[config.mk]
export PLATFORM = asap7
export DESIGN_NAME = i2c_target_responder
export DESIGN_NICKNAME = d
export VERILOG_FILES = /design/src/rtl/i2c_target_responder.sv
export SDC_FILE = /design/constraint.sdc
export NUM_CORES = 1
export LEC_CHECK = 0
export BUFFER_PORTS_ARGS = -buffer_cell BUFx2_ASAP7_75t_R
export CORE_MARGIN = 1
export CORE_UTILIZATION = 45
export CORNER = TC
export DETAILED_ROUTE_END_ITERATION = 10
export GPL_TIMING_DRIVEN = 1
export PLACE_DENSITY = 0.66
export SLEW_MARGIN = 20
export SYNTH_ARGS = -nofsm -noshare
export SYNTH_HDL_FRONTEND = slang
export SYNTH_SLANG_ARGS = --single-unit
[constraint.sdc]
# times in ps, capacitances in fF
create_clock -name clk -period 280 [get_ports clk]
set_input_delay 0 -clock clk [delete_from_list [all_inputs] [get_ports clk]]
set_output_delay 0 -clock clk [all_outputs]
set_load 1 [all_outputs]
[src/rtl/i2c_target_responder.sv]
// I2C target responder: synchronized SCL/SDA sampling, 7-bit address match, byte rx/tx handshakes.
// Optional clock stretching while transmit data is unavailable: define I2C_TARGET_CLK_STRETCH_EN.
module i2c_target_responder #(
  parameter logic [6:0] SLAVE_ADDR  = 7'h22,
  parameter int         SYNC_STAGES = 2
) (
  input  logic       clk,
  input  logic       rst,
  input  logic       scl_i,
  input  logic       sda_i,
  output logic       sda_oe,
  output logic       scl_oe,
  output logic [7:0] rx_data,
  output logic       rx_valid,
  input  logic [7:0] tx_data,
  input  logic       tx_valid,
  output logic       tx_ready,
  output logic       op,
  output logic       busy,
  output logic       stop_evt
);
  // state     | meaning
  // IDLE      | not addressed, waiting for START
  // ADDR      | shifting in address + R/W
  // ADDR_ACK  | driving ACK for our address
  // WR_BYTE   | receiving a data byte
  // WR_ACK    | driving ACK for a received byte
  // RD_BYTE   | transmitting a data byte
  // RD_ACK    | sampling controller ACK/NACK
  // WAIT_STOP | not ours / NACKed; ignore bus until START or STOP
  typedef enum logic [2:0] {
    IDLE, ADDR, ADDR_ACK, WR_BYTE, WR_ACK, RD_BYTE, RD_ACK, WAIT_STOP
  } state_t;

  localparam int SYNC_N = (SYNC_STAGES < 2) ? 2 : SYNC_STAGES;

  state_t            state;
  logic [SYNC_N-1:0] scl_sync, sda_sync;
  logic              scl_d, sda_d;
  logic [6:0]        shift_reg;
  logic [6:0]        tx_shift;
  logic [2:0]        bit_cnt;
  logic              phase_done;
  logic              rd_nack;
  logic              load_ok;
  logic [7:0]        load_byte;
`ifdef I2C_TARGET_CLK_STRETCH_EN
  logic              scl_hold;
  logic              load_pending;
`endif

  wire scl_s     = scl_sync[SYNC_N-1];
  wire sda_s     = sda_sync[SYNC_N-1];
  wire scl_rise  = scl_s & ~scl_d;
  wire scl_fall  = ~scl_s & scl_d;
  wire start_det = scl_s & scl_d & sda_d & ~sda_s;
  wire stop_det  = scl_s & scl_d & ~sda_d & sda_s;
  wire rd_enter  = scl_fall & phase_done &
                   (((state == ADDR_ACK) & op) | ((state == RD_ACK) & ~rd_nack));

  always_ff @(posedge clk) begin
    if (rst) begin
      scl_sync <= '1;
      sda_sync <= '1;
      scl_d    <= 1'b1;
      sda_d    <= 1'b1;
    end else begin
      scl_sync <= {scl_sync[SYNC_N-2:0], scl_i};
      sda_sync <= {sda_sync[SYNC_N-2:0], sda_i};
      scl_d    <= scl_s;
      sda_d    <= sda_s;
    end
  end

  // Without stretching an empty transmit slot is filled with idle-high bits.
  always_comb begin
`ifdef I2C_TARGET_CLK_STRETCH_EN
    load_ok   = tx_valid;
    load_byte = tx_data;
`else
    load_ok   = 1'b1;
    load_byte = tx_valid ? tx_data : 8'hFF;
`endif
  end

`ifdef I2C_TARGET_CLK_STRETCH_EN
  assign scl_oe = scl_hold;
`else
  assign scl_oe = 1'b0;
`endif

  always_ff @(posedge clk) begin
    if (rst) begin
      state      <= IDLE;
      sda_oe     <= 1'b0;
      rx_data    <= 8'h00;
      rx_valid   <= 1'b0;
      tx_ready   <= 1'b0;
      op         <= 1'b0;
      busy       <= 1'b0;
      stop_evt   <= 1'b0;
      shift_reg  <= '0;
      tx_shift   <= '1;
      bit_cnt    <= '0;
      phase_done <= 1'b0;
      rd_nack    <= 1'b1;
`ifdef I2C_TARGET_CLK_STRETCH_EN
      scl_hold     <= 1'b0;
      load_pending <= 1'b0;
`endif
    end else begin
      rx_valid <= 1'b0;
      tx_ready <= 1'b0;
      stop_evt <= 1'b0;
      if (stop_det || start_det) begin
        state      <= stop_det ? IDLE : ADDR;
        busy       <= stop_det ? 1'b0 : busy;
        stop_evt   <= stop_det;
        sda_oe     <= 1'b0;
        bit_cnt    <= '0;
        phase_done <= 1'b0;
`ifdef I2C_TARGET_CLK_STRETCH_EN
        scl_hold     <= 1'b0;
        load_pending <= 1'b0;
`endif
      end else begin
        case (state)
          ADDR: if (scl_rise) begin
            shift_reg <= {shift_reg[5:0], sda_s};
            bit_cnt   <= bit_cnt + 3'd1;
            if (bit_cnt == 3'd7) begin
              if (shift_reg == SLAVE_ADDR) begin
                op    <= sda_s;
                busy  <= 1'b1;
                state <= ADDR_ACK;
              end else begin
                busy  <= 1'b0;
                state <= WAIT_STOP;
              end
            end
          end
          // ACK is asserted on the first SCL fall and released on the one after the 9th clock.
          ADDR_ACK, WR_ACK: begin
            if (scl_rise) phase_done <= 1'b1;
            else if (scl_fall) begin
              if (!phase_done) sda_oe <= 1'b1;
              else begin
                sda_oe     <= 1'b0;
                phase_done <= 1'b0;
                state      <= ((state == WR_ACK) || !op) ? WR_BYTE : RD_BYTE;
              end
            end
          end
          WR_BYTE: if (scl_rise) begin
            shift_reg <= {shift_reg[5:0], sda_s};
            bit_cnt   <= bit_cnt + 3'd1;
            if (bit_cnt == 3'd7) begin
              rx_data  <= {shift_reg, sda_s};
              rx_valid <= 1'b1;
              state    <= WR_ACK;
            end
          end
          RD_BYTE: begin
`ifdef I2C_TARGET_CLK_STRETCH_EN
            if (load_pending) begin
              if (tx_valid) begin
                tx_shift     <= tx_data[6:0];
                sda_oe       <= ~tx_data[7];
                tx_ready     <= 1'b1;
                scl_hold     <= 1'b0;
                load_pending <= 1'b0;
              end
            end else
`endif
            if (scl_rise) begin
              bit_cnt <= bit_cnt + 3'd1;
              if (bit_cnt == 3'd7) phase_done <= 1'b1;
            end else if (scl_fall) begin
              if (phase_done) begin
                sda_oe     <= 1'b0;
                phase_done <= 1'b0;
                state      <= RD_ACK;
              end else begin
                sda_oe   <= ~tx_shift[6];
                tx_shift <= {tx_shift[5:0], 1'b1};
              end
            end
          end
          RD_ACK: begin
            if (scl_rise) begin
              phase_done <= 1'b1;
              rd_nack    <= sda_s;
            end else if (scl_fall && phase_done) begin
              phase_done <= 1'b0;
              state      <= rd_nack ? WAIT_STOP : RD_BYTE;
            end
          end
          IDLE, WAIT_STOP: ;
          default: state <= IDLE;
        endcase
        // First bit of a read byte goes out on the same SCL fall that ends the preceding ACK.
        if (rd_enter) begin
          if (load_ok) begin
            tx_shift <= load_byte[6:0];
            sda_oe   <= ~load_byte[7];
            tx_ready <= tx_valid;
          end
`ifdef I2C_TARGET_CLK_STRETCH_EN
          else begin
            sda_oe       <= 1'b0;
            scl_hold     <= 1'b1;
            load_pending <= 1'b1;
          end
`endif
        end
      end
    end
  end
endmodule

==> impl_summary.txt, run 1 <==
----------------------------------------------------
[Hold path]
  Class of the tightest hold or removal check ... input pin to register
  Number of cells on the worst hold path ... 5

[Global routing]
  GR Overflow Total ... 0
  Number of global-route vias before repair ... 2107
  Largest net degree at the start of global routing ... 20
  All-layer global routing usage ... 6.67%
  Wire length of the first global-routing pass ... roughly 890 um

[Detailed routing]
  Total Wirelength ... 523 um
  Count of antenna-violating nets left after detailed routing ... 0
  Vias after detailed routing ... 2221
  DRC violation total after the first TritonRoute iteration ... 30
  Initial DRT Pass Iterations ... 4
  Total DRC errors in the routed layout ... 0
  Vias per inst ... ~6.3
  Routed len/inst ... 1.49 um

[Logic synthesis]
  Most common flop cell mapped by yosys ... DFFHQNx1_ASAP7_75t_R
  Largest area contributor in the synthesized netlist ... DFFHQNx1_ASAP7_75t_R
  Top area cells in the synthesized netlist ... DFFHQNx1_ASAP7_75t_R, NAND2x1_ASAP7_75t_R, OA211x2_ASAP7_75t_R, AND3x1_ASAP7_75t_R, INVx1_ASAP7_75t_R
  Fraction of synthesis flops using an asynchronous set or reset pin ... 0%
  Yosys warns ... 1
  Synth cell types ... 35
  Net count after synthesis ... 255
  Synthesized area ... 30.5 um^2
  Average cell area after synthesis ... about 0.13 um^2
  Post-synthesis sequential element count ... 42
  Number of instances in the synthesized netlist ... 242
  Seq/Total Area, Yosys ... 40.1%
  Area fraction of the dominant cell type after synthesis ... 40.1%

[Timing]
  Share of the clock period used by the worst path after layout ... 93.9%
  Post-route setup TNS ... 0 ps
  FMAX ... roughly 3.8 GHz
  Rel. slew slack ... roughly two thirds
  Setup repair after global routing missed its margin ... false
  Final min period ... 263 ps
  Final Slew Violations ... 0
  Worst Tran Pin Value ... 109 ps
  Post-Route Skew ... 4.56 ps
  Final worst-path setup slack ... 17.1 ps
  Final number of hold-violating endpoints ... 0
  Final setup vio count ... 0

[Cells and area]
  Number of nets at the end of the flow ... 305
  Area overhead of the layout relative to synthesis ... 18.3%
  Largest register FFs ... 8
  Post-route cell area ... 36.1 um^2
  Antenna Diode Count ... 0
  Layout cell share with drive strength beyond 1 ... 38.4%
  Fill cell total of the finished layout ... 384

[Placement]
  Total half-perimeter wirelength after legalization and detailed placement ... about 380 um
  Placement Setup Slack ... 21.8 ps
  Final weighted congestion in routability-driven placement ... 0.503
  Number of buffers added on ports ... 26
  Area after detailed placement ... around 34 um^2

[Critical path]
  Type of element capturing the critical path ... register
  Kind of start point of the critical path ... register
  Data arrival time of the critical path ... 306 ps
  Largest fanout on the critical path ... 8
  Depth of the most critical reg-to-reg path ... 5
  Type of the worst setup path ... register to register
  Worst path required time ... 324 ps

[Pwr]
  Static power due to leakage ... 35.1 nW
  Peak VDD IR ... 0.00269 V
  Total chip power ... 316 uW
  Pwr Density ... 8730 mW/mm^2

[Run status]
  Result of the run ... finished clean

[Flow run]
  Number of violations of the max-capacitance limit ... 0

[Floorplanning]
  Effective utilization at floorplan ... 45.9%
  Core area ... 66.5 um^2
  Ports placed on the boundary ... 28
  Die extent in x ... 10.2 um
  FP Rows ... 30
  Die area ... 105 um^2
  Vert. Die Dim ... 10.2 um

[Clock network]
  Worst-skew pair later-pin latency ... 54 ps
  TritonCTS clock tree ... built
  Count of H-tree levels built during CTS ... 2
  Num Clock Sinks ... 42
  Resized cells post-CTS ... 0
  Cts bufs inserted ... 5
  Clock root buffer ... BUFx2_ASAP7_75t_R
  Max Buffers Root-to-Sink ... 2
  Clock-pin slew reported for the worst setup and hold paths after clock tree synthesis ... approximately 36 ps

----------------------------------------------------
==> layout make-up <==
type	count	area, um^2	share of cell area [%]
clock buffers	7	0.773	2.14
tie cells	1	0.0437	0.121
flip-flops and latches	42	12.2	33.9
inverters	39	1.75	4.84
well taps	60	1.75	4.84
multi-input cells	146	15.2	42.2
repair buffers	57	4.33	12.0
==> Yosys cell counts, types with 2 or more instances <==
library cell	instances
NOR2x1_ASAP7_75t_R	3
AO21x1_ASAP7_75t_R	6
OA21x2_ASAP7_75t_R	11
OR5x1_ASAP7_75t_R	3
AND4x1_ASAP7_75t_R	3
NAND2x1_ASAP7_75t_R	30
AO32x1_ASAP7_75t_R	4
OR2x2_ASAP7_75t_R	3
DFFHQNx1_ASAP7_75t_R	42
AND2x2_ASAP7_75t_R	9
INVx1_ASAP7_75t_R	38
OR3x1_ASAP7_75t_R	4
AOI21x1_ASAP7_75t_R	3
OA211x2_ASAP7_75t_R	18
OAI21x1_ASAP7_75t_R	3
BUFx6f_ASAP7_75t_R	2
OR4x1_ASAP7_75t_R	10
AND3x1_ASAP7_75t_R	22
NOR3x1_ASAP7_75t_R	3
BUFx3_ASAP7_75t_R	4
BUFx2_ASAP7_75t_R	7
==> per-stage QoR <==
| stage | util (%) | hold WS (ps) | instances |
|---|---|---|---|
| 6_report | 54.3 | 4.09 | 352 |
| 5_1_grt | 54.3 | 1.16 | 352 |
| 4_1_cts | 54.3 | 0.878 | 352 |
| 3_5_place_dp | 51.1 | 25.9 | 326 |
| 3_3_place_gp | 51.1 | 25.9 | 326 |
| 2_1_floorplan | - | 1.85 | 242 |
==> kinds of logic (layout without fill, tap and decap cells) <==
group / Yosys count / after routing / synth area share (%)
simple gates: 94 / 94 / 29.7
xor+xnor: 2 / 2 / 1.05
flops: 42 / 42 / 40.1
other cells: 1 / 1 / 0.143
buf+inv: 53 / 103 / 9.88
compound gates: 50 / 50 / 19.1
==> worst max-delay path, stage by stage, from the launching register on <==
cell	delay [ps]
DFFHQNx1_ASAP7_75t_R	86
NOR2x1_ASAP7_75t_R	27
OR5x1_ASAP7_75t_R	58
OR2x2_ASAP7_75t_R	30
XOR2x2_ASAP7_75t_R	33
AND2x2_ASAP7_75t_R	19
==> final timing paths <==
path / start / to / slack, ps
max: state[2] / bit_cnt[2] / 17
min reg2reg: scl_sync[0] / scl_sync[1] / 45
max reg2reg: state[2] / bit_cnt[2] / 17
min: tx_data[0] / tx_shift[0] / 4
==> cells in the final DEF (no fill, tap or decap), types with 4 or more instances in the layout <==
master,synthesis,final
BUFx2_ASAP7_75t_R,7,50
DFFHQNx1_ASAP7_75t_R,42,42
INVx1_ASAP7_75t_R,38,38
NAND2x1_ASAP7_75t_R,30,30
AND3x1_ASAP7_75t_R,22,22
OA211x2_ASAP7_75t_R,18,18
BUFx3_ASAP7_75t_R,4,12
OA21x2_ASAP7_75t_R,11,11
OR4x1_ASAP7_75t_R,10,10
AND2x2_ASAP7_75t_R,9,9
AO21x1_ASAP7_75t_R,6,6
OR3x1_ASAP7_75t_R,4,4
AO32x1_ASAP7_75t_R,4,4
==> repair_timing <==
action                    CTS  global route
hold endpoints to repair   15             0
hold buffers               19             0
setup buffers               0             0
==> power breakdown <==
| group | total, mW | internal, mW | switching, mW |
|---|---|---|---|
| registers | 0.181 | 0.178 | 0.00286 |
| logic | 0.0301 | 0.0147 | 0.0153 |
| clock network | 0.104 | 0.0481 | 0.0562 |
==> layer usage <==
metal	up-vias	track usage, %	wire length (um)
M7	-	0	0
M4	21	2.36	41
M1	922	-	-
M2	1178	15.8	230
M3	100	12.7	240
M6	0	0	0
M5	0	1.67	11
Note: power is estimated with default switching activity, not from simulation.
==> inputs of run 2 (changes only) <==
--- a/config.mk
+++ b/config.mk
@@ -12,6 +12,7 @@
 export DETAILED_ROUTE_END_ITERATION = 10
 export GPL_TIMING_DRIVEN = 1
 export PLACE_DENSITY = 0.66
+export RECOVER_POWER = 25
 export SLEW_MARGIN = 20
 export SYNTH_ARGS = -nofsm -noshare
 export SYNTH_HDL_FRONTEND = slang
==> impl_summary.txt, run 2 (synthesis results as in run 1) <==
----------------------------------------------------
[Timing]
  Final setup vio count ... 0 (unchanged)
  FMAX ... 3.80 GHz (about the same)
  Final number of hold-violating endpoints ... 0 (unchanged)
  Post-Route Skew ... 4.54 ps (-0.0135 ps)
  Final hold slack ... 4.07 ps (-0.0158 ps)
  Final Slew Violations ... 0 (unchanged)
  Share of the clock period used by the worst path after layout ... 93.9% (about the same)
  Worst Tran Pin Value ... 108 ps (-1.40 ps)
  Final min period ... 263 ps (+0.0410 ps)
  Rel. slew slack ... 66.3% (+0.44 points)
  Post-route setup TNS ... 0 ps (unchanged)
  Setup repair after global routing missed its margin ... false

[Critical path]
  Type of element capturing the critical path ... register
  Worst reg2reg endpoint ... bit_cnt[2]
  Termination of the worst setup path ... bit_cnt[2]
  Data arrival time of the critical path ... 306 ps (about the same)
  Worst path required time ... 324 ps (about the same)
  Internal reg-to-reg setup slack ... 17 ps (about the same)
  Worst reg2reg startpoint ... state[2]
  Largest fanout on the critical path ... 8 (unchanged)
  Cell chain of the critical path ... NOR2x1 > OR5x1 > OR2x2 > XOR2x2 > AND2x2
  Critical path's top delay family ... simple AND/OR/NAND/NOR gates
  Depth of the most critical reg-to-reg path ... 5 (unchanged)
  Crit path buffers/inverters ... 0 (unchanged)
  Critical path origin ... state[2]
  Type of the worst setup path ... register to register
  Slowest Stage Delay on Critical Path ... 86 ps (about the same)
  Total number of cells along the worst setup path ... 5 (unchanged)
  Kind of start point of the critical path ... register
  Cell type of the slowest stage on the worst timing path ... DFFHQNx1_ASAP7_75t_R

[Pwr]
  Peak VDD IR ... 0.00261 V (-2.6%)
  Static power due to leakage ... 35.0 nW (-0.25%)
  Total chip power ... 315 uW (-0.11%)
  Pwr Density ... 8730 mW/mm^2 (about the same)

[Floorplanning]
  Die area ... 105 um^2 (unchanged)
  Effective utilization at floorplan ... 45.9% (unchanged)
  Ports placed on the boundary ... 28 (unchanged)
  Die extent in x ... 10.2 um (unchanged)
  Vert. Die Dim ... 10.2 um (unchanged)
  FP Rows ... 30 (unchanged)
  Core area ... 66.5 um^2 (unchanged)

[Global routing]
  Global-route M3 utilization ... 12.7% (unchanged)
  Largest net degree at the start of global routing ... 20 (unchanged)
  M4 track utilization from global routing ... 2.36% (unchanged)
  Number of global-route vias before repair ... 2107 (unchanged)
  M2 track utilization from global routing ... 15.8% (unchanged)
  Most crowded layer after global routing ... M2
  GR Overflow Total ... 0 (unchanged)
  All-layer global routing usage ... 6.67% (unchanged)
  Wire length of the first global-routing pass ... 888 um (unchanged)

[Run status]
  Result of the run ... finished clean

[Detailed routing]
  DRC violation total after the first TritonRoute iteration ... 30 (unchanged)
  Vias after detailed routing ... 2218 (-0.14%)
  Count of antenna-violating nets left after detailed routing ... 0 (unchanged)
  Vias per inst ... 6.30 (-0.14%)
  Total Wirelength ... 522 um (-0.19%)
  Routed len/inst ... 1.48 um (-0.19%)
  Initial DRT Pass Iterations ... 4 (unchanged)
  Total DRC errors in the routed layout ... 0 (unchanged)

[Hold path]
  Class of the tightest hold or removal check ... input pin to register

[Clock network]
  Clock root buffer ... BUFx2_ASAP7_75t_R
  Cts bufs inserted ... 5 (unchanged)
  Max Buffers Root-to-Sink ... 2 (unchanged)
  Post-CTS Repair Setup Buffers ... 0 (unchanged)
  TritonCTS clock tree ... built
  Worst-skew pair later-pin latency ... 54 ps (about the same)
  Clock-pin slew reported for the worst setup and hold paths after clock tree synthesis ... 36 ps (about the same)
  Count of H-tree levels built during CTS ... 2 (unchanged)
  Num Clock Sinks ... 42 (unchanged)

[Cells and area]
  Post-route cell area ... 36.1 um^2 (about the same)
  Most frequent standard cell in the layout excluding fill and tap cells ... BUFx2_ASAP7_75t_R
  Layout cell share with drive strength beyond 1 ... 38.4% (unchanged)
  Number of nets at the end of the flow ... 305 (unchanged)
  Antenna Diode Count ... 0 (unchanged)
  Most used cells in the layout excluding fill and tap cells ... BUFx2_ASAP7_75t_R, DFFHQNx1_ASAP7_75t_R, INVx1_ASAP7_75t_R
  Fill cell total of the finished layout ... 384 (unchanged)
  Area overhead of the layout relative to synthesis ... 18.2% (about the same)
  Largest register FFs ... 8 (unchanged)

[Placement]
  Area after detailed placement ... 34.0 um^2 (unchanged)
  Number of buffers added on ports ... 26 (unchanged)
  Total half-perimeter wirelength after legalization and detailed placement ... 384 um (unchanged)
  Final weighted congestion in routability-driven placement ... 0.503 (unchanged)

[Flow run]
  Number of violations of the max-capacitance limit ... 0 (unchanged)

----------------------------------------------------
==> run 2: changes by cell type in the layout (fill, tap and decap cells not counted) <==
cell	previous run	this run
BUFx2_ASAP7_75t_R	50	52
BUFx3_ASAP7_75t_R	12	10
==> run 2: area by class of cell <==
cell class	count	area (um^2)	share of cell area, %
sequential	42	12.2	33.9
tap	60	1.75	4.85
timing repair buffer	57	4.30	11.9
clock buffer	7	0.773	2.14
tie	1	0.0437	0.121
multi-input combinational	146	15.2	42.2
inverter	39	1.75	4.85
==> run 2: power breakdown <==
| group | internal, mW | switching, mW |
|---|---|---|
| clock network | 0.0481 | 0.0561 |
| registers | 0.178 | 0.00286 |
| logic | 0.0146 | 0.0153 |
==> run 2: how the worst min path moves through the flow <==
stage | startpoint | endpoint | cells past startpoint
after global placement | tx_valid | tx_ready | 2
after global routing | tx_data[0] | tx_shift[0] | 5
after CTS | tx_data[0] | tx_shift[0] | 5
after floorplan | tx_valid | tx_ready | 1
final | tx_data[0] | tx_shift[0] | 5
after detailed placement | tx_valid | tx_ready | 2
==> run 2: timing repair <==
item | in CTS | in global routing
gates resized for setup | 0 | 0
endpoints found under the hold margin | 15 | 0
hold buffers | 19 | 0
==> run 2: worst reg2reg max path, stage delays in order, from the launching register on <==
cell and delay [ps]:
DFFHQNx1_ASAP7_75t_R 86, NOR2x1_ASAP7_75t_R 27, OR5x1_ASAP7_75t_R 58, OR2x2_ASAP7_75t_R 30, XOR2x2_ASAP7_75t_R 33, AND2x2_ASAP7_75t_R 19
==> run 2: layer usage <==
| layer | wire length [um] | share of wire, % |
|---|---|---|
| M2 | 230 | 44 |
| M3 | 239 | 46 |
| M4 | 40 | 7.7 |
| M5 | 11 | 2.1 |
| M6 | 0 | 0 |
| M7 | 0 | 0 |
==> run 2: per-stage QoR <==
stage,util (%),cells,setup slack [ps]
after global routing,54.3,352,9.14
after floorplan,-,242,26.6
after detailed placement,51.1,326,21.8
after global placement,51.1,326,23.5
final,54.3,352,17.1
after CTS,54.3,352,16.2
==> inputs of run 3 (changes only) <==
--- a/config.mk
+++ b/config.mk
@@ -5,12 +5,14 @@
 export SDC_FILE = /design/constraint.sdc
 export NUM_CORES = 1
 export LEC_CHECK = 0
+export ABC_AREA = 1
 export BUFFER_PORTS_ARGS = -buffer_cell BUFx2_ASAP7_75t_R
 export CORE_MARGIN = 1
 export CORE_UTILIZATION = 45
 export CORNER = TC
 export DETAILED_ROUTE_END_ITERATION = 10
 export GPL_TIMING_DRIVEN = 1
+export MAX_ROUTING_LAYER = M5
 export PLACE_DENSITY = 0.66
 export RECOVER_POWER = 25
 export SLEW_MARGIN = 20
==> impl_summary.txt, run 3 <==
----------------------------------------------------
[Run status]
  Result of the run ... finished clean

[Logic synthesis]
  Post-synthesis share of cell area spent on full adders, half adders and majority gates ... 0% (unchanged)
  Synth cell types ... 32 (-8.6%)
  Largest area contributor in the synthesized netlist ... DFFHQNx1_ASAP7_75t_R
  Number of instances in the synthesized netlist ... 269 (+11%)
  Fraction of the mapped netlist area in compound gates ... 21.7% (+2.6 points)
  Yosys warns ... 1 (unchanged)
  Largest family of logic cells by synthesized area ... simple AND/OR/NAND/NOR gates
  Most common flop cell mapped by yosys ... DFFHQNx1_ASAP7_75t_R
  Net count after synthesis ... 282 (+11%)
  Top post-synthesis cells by count ... DFFHQNx1_ASAP7_75t_R, INVx1_ASAP7_75t_R, NAND2x1_ASAP7_75t_R
  Top area cells in the synthesized netlist ... DFFHQNx1_ASAP7_75t_R, NAND2x1_ASAP7_75t_R, OAI21x1_ASAP7_75t_R, INVx1_ASAP7_75t_R, OA211x2_ASAP7_75t_R
  Area fraction of the dominant cell type after synthesis ... 36.2% (-3.9 points)
  Simple logic cell fraction of the synthesized area ... 30.1% (+0.33 points)
  Parity-gate share of the synthesized area counting xor and xnor cells ... 0.475% (-0.58 points)
  Seq/Total Area, Yosys ... 36.2% (-3.9 points)
  Fraction of synthesis flops using an asynchronous set or reset pin ... 0% (unchanged)
  Average cell area after synthesis ... 0.126 um^2 (-0.46%)
  Post-synthesis sequential element count ... 42 (unchanged)
  Synthesized area ... 33.8 um^2 (+11%)

[Timing]
  Final number of hold-violating endpoints ... 0 (unchanged)
  FMAX ... 3.68 GHz (-3.2%)
  Post-Route Skew ... 5.46 ps (+0.914 ps)
  Final worst-path setup slack ... 8.44 ps (-8.66 ps)
  Final setup vio count ... 0 (unchanged)
  Share of the clock period used by the worst path after layout ... 97.0% (+3.1 points)
  Rel. slew slack ... 68.4% (+2.1 points)
  Worst Tran Pin Value ... 101 ps (-6.75 ps)
  Final min period ... 272 ps (+8.66 ps)
  Final Slew Violations ... 0 (unchanged)

[Critical path]
  Type of element capturing the critical path ... register
  Cell chain of the critical path ... BUFx3 > OR3x1 > OR3x1 > NAND2x1 > INVx2 > AOI21x1 > NAND2x1
  Worst path required time ... 336 ps (+12 ps)
  Largest fanout on the critical path ... 8 (unchanged)
  Cell type of the slowest stage on the worst timing path ... DFFHQNx1_ASAP7_75t_R
  Data arrival time of the critical path ... 328 ps (+21 ps)
  Type of the worst setup path ... register to register
  Worst reg2reg endpoint ... tx_shift[5]
  Depth of the most critical reg-to-reg path ... 7 (+2)
  Kind of start point of the critical path ... register
  Internal reg-to-reg setup slack ... 8 ps (-9 ps)
  Slowest Stage Delay on Critical Path ... 73 ps (-13 ps)
  Worst reg2reg startpoint ... state[2]

[Detailed routing]
  Total DRC errors in the routed layout ... 0 (unchanged)
  Count of antenna-violating nets left after detailed routing ... 0 (unchanged)
  Routed len/inst ... 1.32 um (-11%)
  Initial DRT Pass Iterations ... 2 (-2)
  Vias per inst ... 5.59 (-11%)
  DRC violation total after the first TritonRoute iteration ... 24 (-20%)
  Total Wirelength ... 534 um (+2.3%)
  Vias after detailed routing ... 2260 (+1.9%)

[Pwr]
  Peak VDD IR ... 0.00327 V (+25%)
  Pwr Density ... 11600 mW/mm^2 (+33%)
  P_int ... 301 uW (+25%)
  Sequential share of power ... 42.6% (-15 points)
  Switching portion of total power ... 36.4% (+13 points)
  Clock network fraction of total power ... 17.8% (-15 points)
  Logic gate share of total power ... 39.5% (+30 points)
  Total chip power ... 473 uW (+50%)
  Psw ... 172 uW (+130%)
  Static power due to leakage ... 37.6 nW (+7.4%)

[Cells and area]
  Area overhead of the layout relative to synthesis ... 20.2%
  Number of nets at the end of the flow ... 354 (+16%)
  Most used cells in the layout excluding fill and tap cells ... BUFx2_ASAP7_75t_R, INVx1_ASAP7_75t_R, DFFHQNx1_ASAP7_75t_R
  Antenna Diode Count ... 0 (unchanged)
  Non-filler cells in the finished layout ... 404 (+15%)
  Layout cell share with drive strength beyond 1 ... 40.6% (+2.3 points)
  Most frequent standard cell in the layout excluding fill and tap cells ... BUFx2_ASAP7_75t_R
  Post-route cell area ... 40.6 um^2 (+13%)
  Fraction of the core area covered by cells at the end of the flow ... 56.2% (+1.9 points)
  Largest register FFs ... 8 (unchanged)

[Placement]
  Total half-perimeter wirelength after legalization and detailed placement ... 387 um (+0.83%)
  Final weighted congestion in routability-driven placement ... 0.520 (+3.4%)
  Cell count after placement ... 359 (+10%)
  Area after detailed placement ... 37.3 um^2 (+9.8%)
  Number of buffers added on ports ... 26 (unchanged)
  Placement Setup Slack ... 7.10 ps (-14.7 ps)

[Hold path]
  Endpoint of the worst hold path ... tx_shift[6]
  Class of the tightest hold or removal check ... input pin to register
  Source of the worst hold timing path ... rst
  Number of cells on the worst hold path ... 5 (unchanged)

[Global routing]
  GR Overflow Total ... 0 (unchanged)
  Number of global-route vias before repair ... 2209 (+4.8%)
  Wire length of the first global-routing pass ... 923 um (+3.9%)
  Largest net degree at the start of global routing ... 25 (+25%)
  All-layer global routing usage ... 8.16% (+1.5 points)

[Floorplanning]
  FP Rows ... 31 (+3.3%)
  Ports placed on the boundary ... 28 (unchanged)
  Die extent in x ... 10.7 um (+4.2%)
  Die area ... 114 um^2 (+8.5%)
  Effective utilization at floorplan ... 46.7% (+0.79 points)
  Core area ... 72.3 um^2 (+8.8%)
  Vert. Die Dim ... 10.7 um (+4.2%)

[Clock network]
  Worst-skew pair later-pin latency ... 55 ps (+2 ps)
  Max Buffers Root-to-Sink ... 2 (unchanged)
  Clock root buffer ... BUFx2_ASAP7_75t_R
  Num Clock Sinks ... 42 (unchanged)
  Count of H-tree levels built during CTS ... 2 (unchanged)
  Cts bufs inserted ... 5 (unchanged)
  TritonCTS clock tree ... built
  Clock-pin slew reported for the worst setup and hold paths after clock tree synthesis ... 37 ps (about the same)

[Flow run]
  Number of violations of the max-capacitance limit ... 0 (unchanged)

----------------------------------------------------
## run 3: timing repair
action | 4_1_cts | 5_1_grt
hold endpoints to repair | 14 | 0
hold buffers | 34 | 0
gates resized for setup | 0 | 1
endpoints found under the setup margin | 0 | 9
setup buffers | 0 | 3
## run 3: layout make-up
cell class / instances / area (um^2)
clock inverters: 1 / 0.0729
clock buffers: 7 / 0.510
flip-flops and latches: 42 / 12.3
repair buffers: 77 / 5.83
tie cells: 1 / 0.0437
multi-input cells: 163 / 17.7
fillers: 389 / 31.7
inverters: 51 / 2.42
well taps: 62 / 1.81
## run 3: logic make-up (layout without fill, tap and decap cells)
logic type / count (synthesis) / after routing
AO/OA/AOI/OAI: 64 / 64
flip-flops: 42 / 42
buffers and inverters: 63 / 136
XOR/XNOR: 1 / 1
other: 1 / 1
AND/OR/NAND/NOR: 98 / 98
## run 3: per-stage QoR
stage	hold WS [ps]	TNS [ps]
global placement	25.1	0
detailed placement	25.7	0
global route	5.27	-0.0698
CTS	3.96	0
floorplan	6.91	0
finish	4.77	0
## run 3: critical path: cells and delay by family (launching register included)
family | cells | cell delay [ps]
AOI/OAI and AO/OA | 1 | 17
and+or+nand+nor | 4 | 126
DFF | 1 | 73
buffers and inverters | 2 | 56
## run 3: power groups by stage
stage               Combinational (mW)  Sequential [mW]  Clock, mW
floorplan                        0.159            0.203          0
global placement                 0.176            0.210          0
detailed placement               0.176            0.210          0
CTS                              0.184            0.202     0.0854
global route                     0.195            0.202     0.0905
finish                           0.187            0.202     0.0843
## run 3: layer usage
layer | up-vias | share of wire [%] | GRT usage, % | wire, um
M7 | - | 0 | - | 0
M6 | 0 | 0 | - | 0
M5 | 0 | 3.9 | 2.14 | 21
M4 | 20 | 4.9 | 1.98 | 26
M3 | 67 | 49 | 12.5 | 259
M2 | 1186 | 42 | 13.9 | 226
M1 | 987 | - | - | -
## run 3: worst max path at each step
stage                           start     endpoint  slack, ps  cells after the start
final                        state[2]  tx_shift[5]          8                      7
after global routing         state[2]  tx_shift[3]      -0.07                      7
after CTS                    state[2]  tx_shift[5]          5                      7
after detailed placement     state[2]  tx_shift[5]          7                      7
after global placement    sda_sync[1]       sda_oe         11                      7
after floorplan           sda_sync[1]           op         25                      7
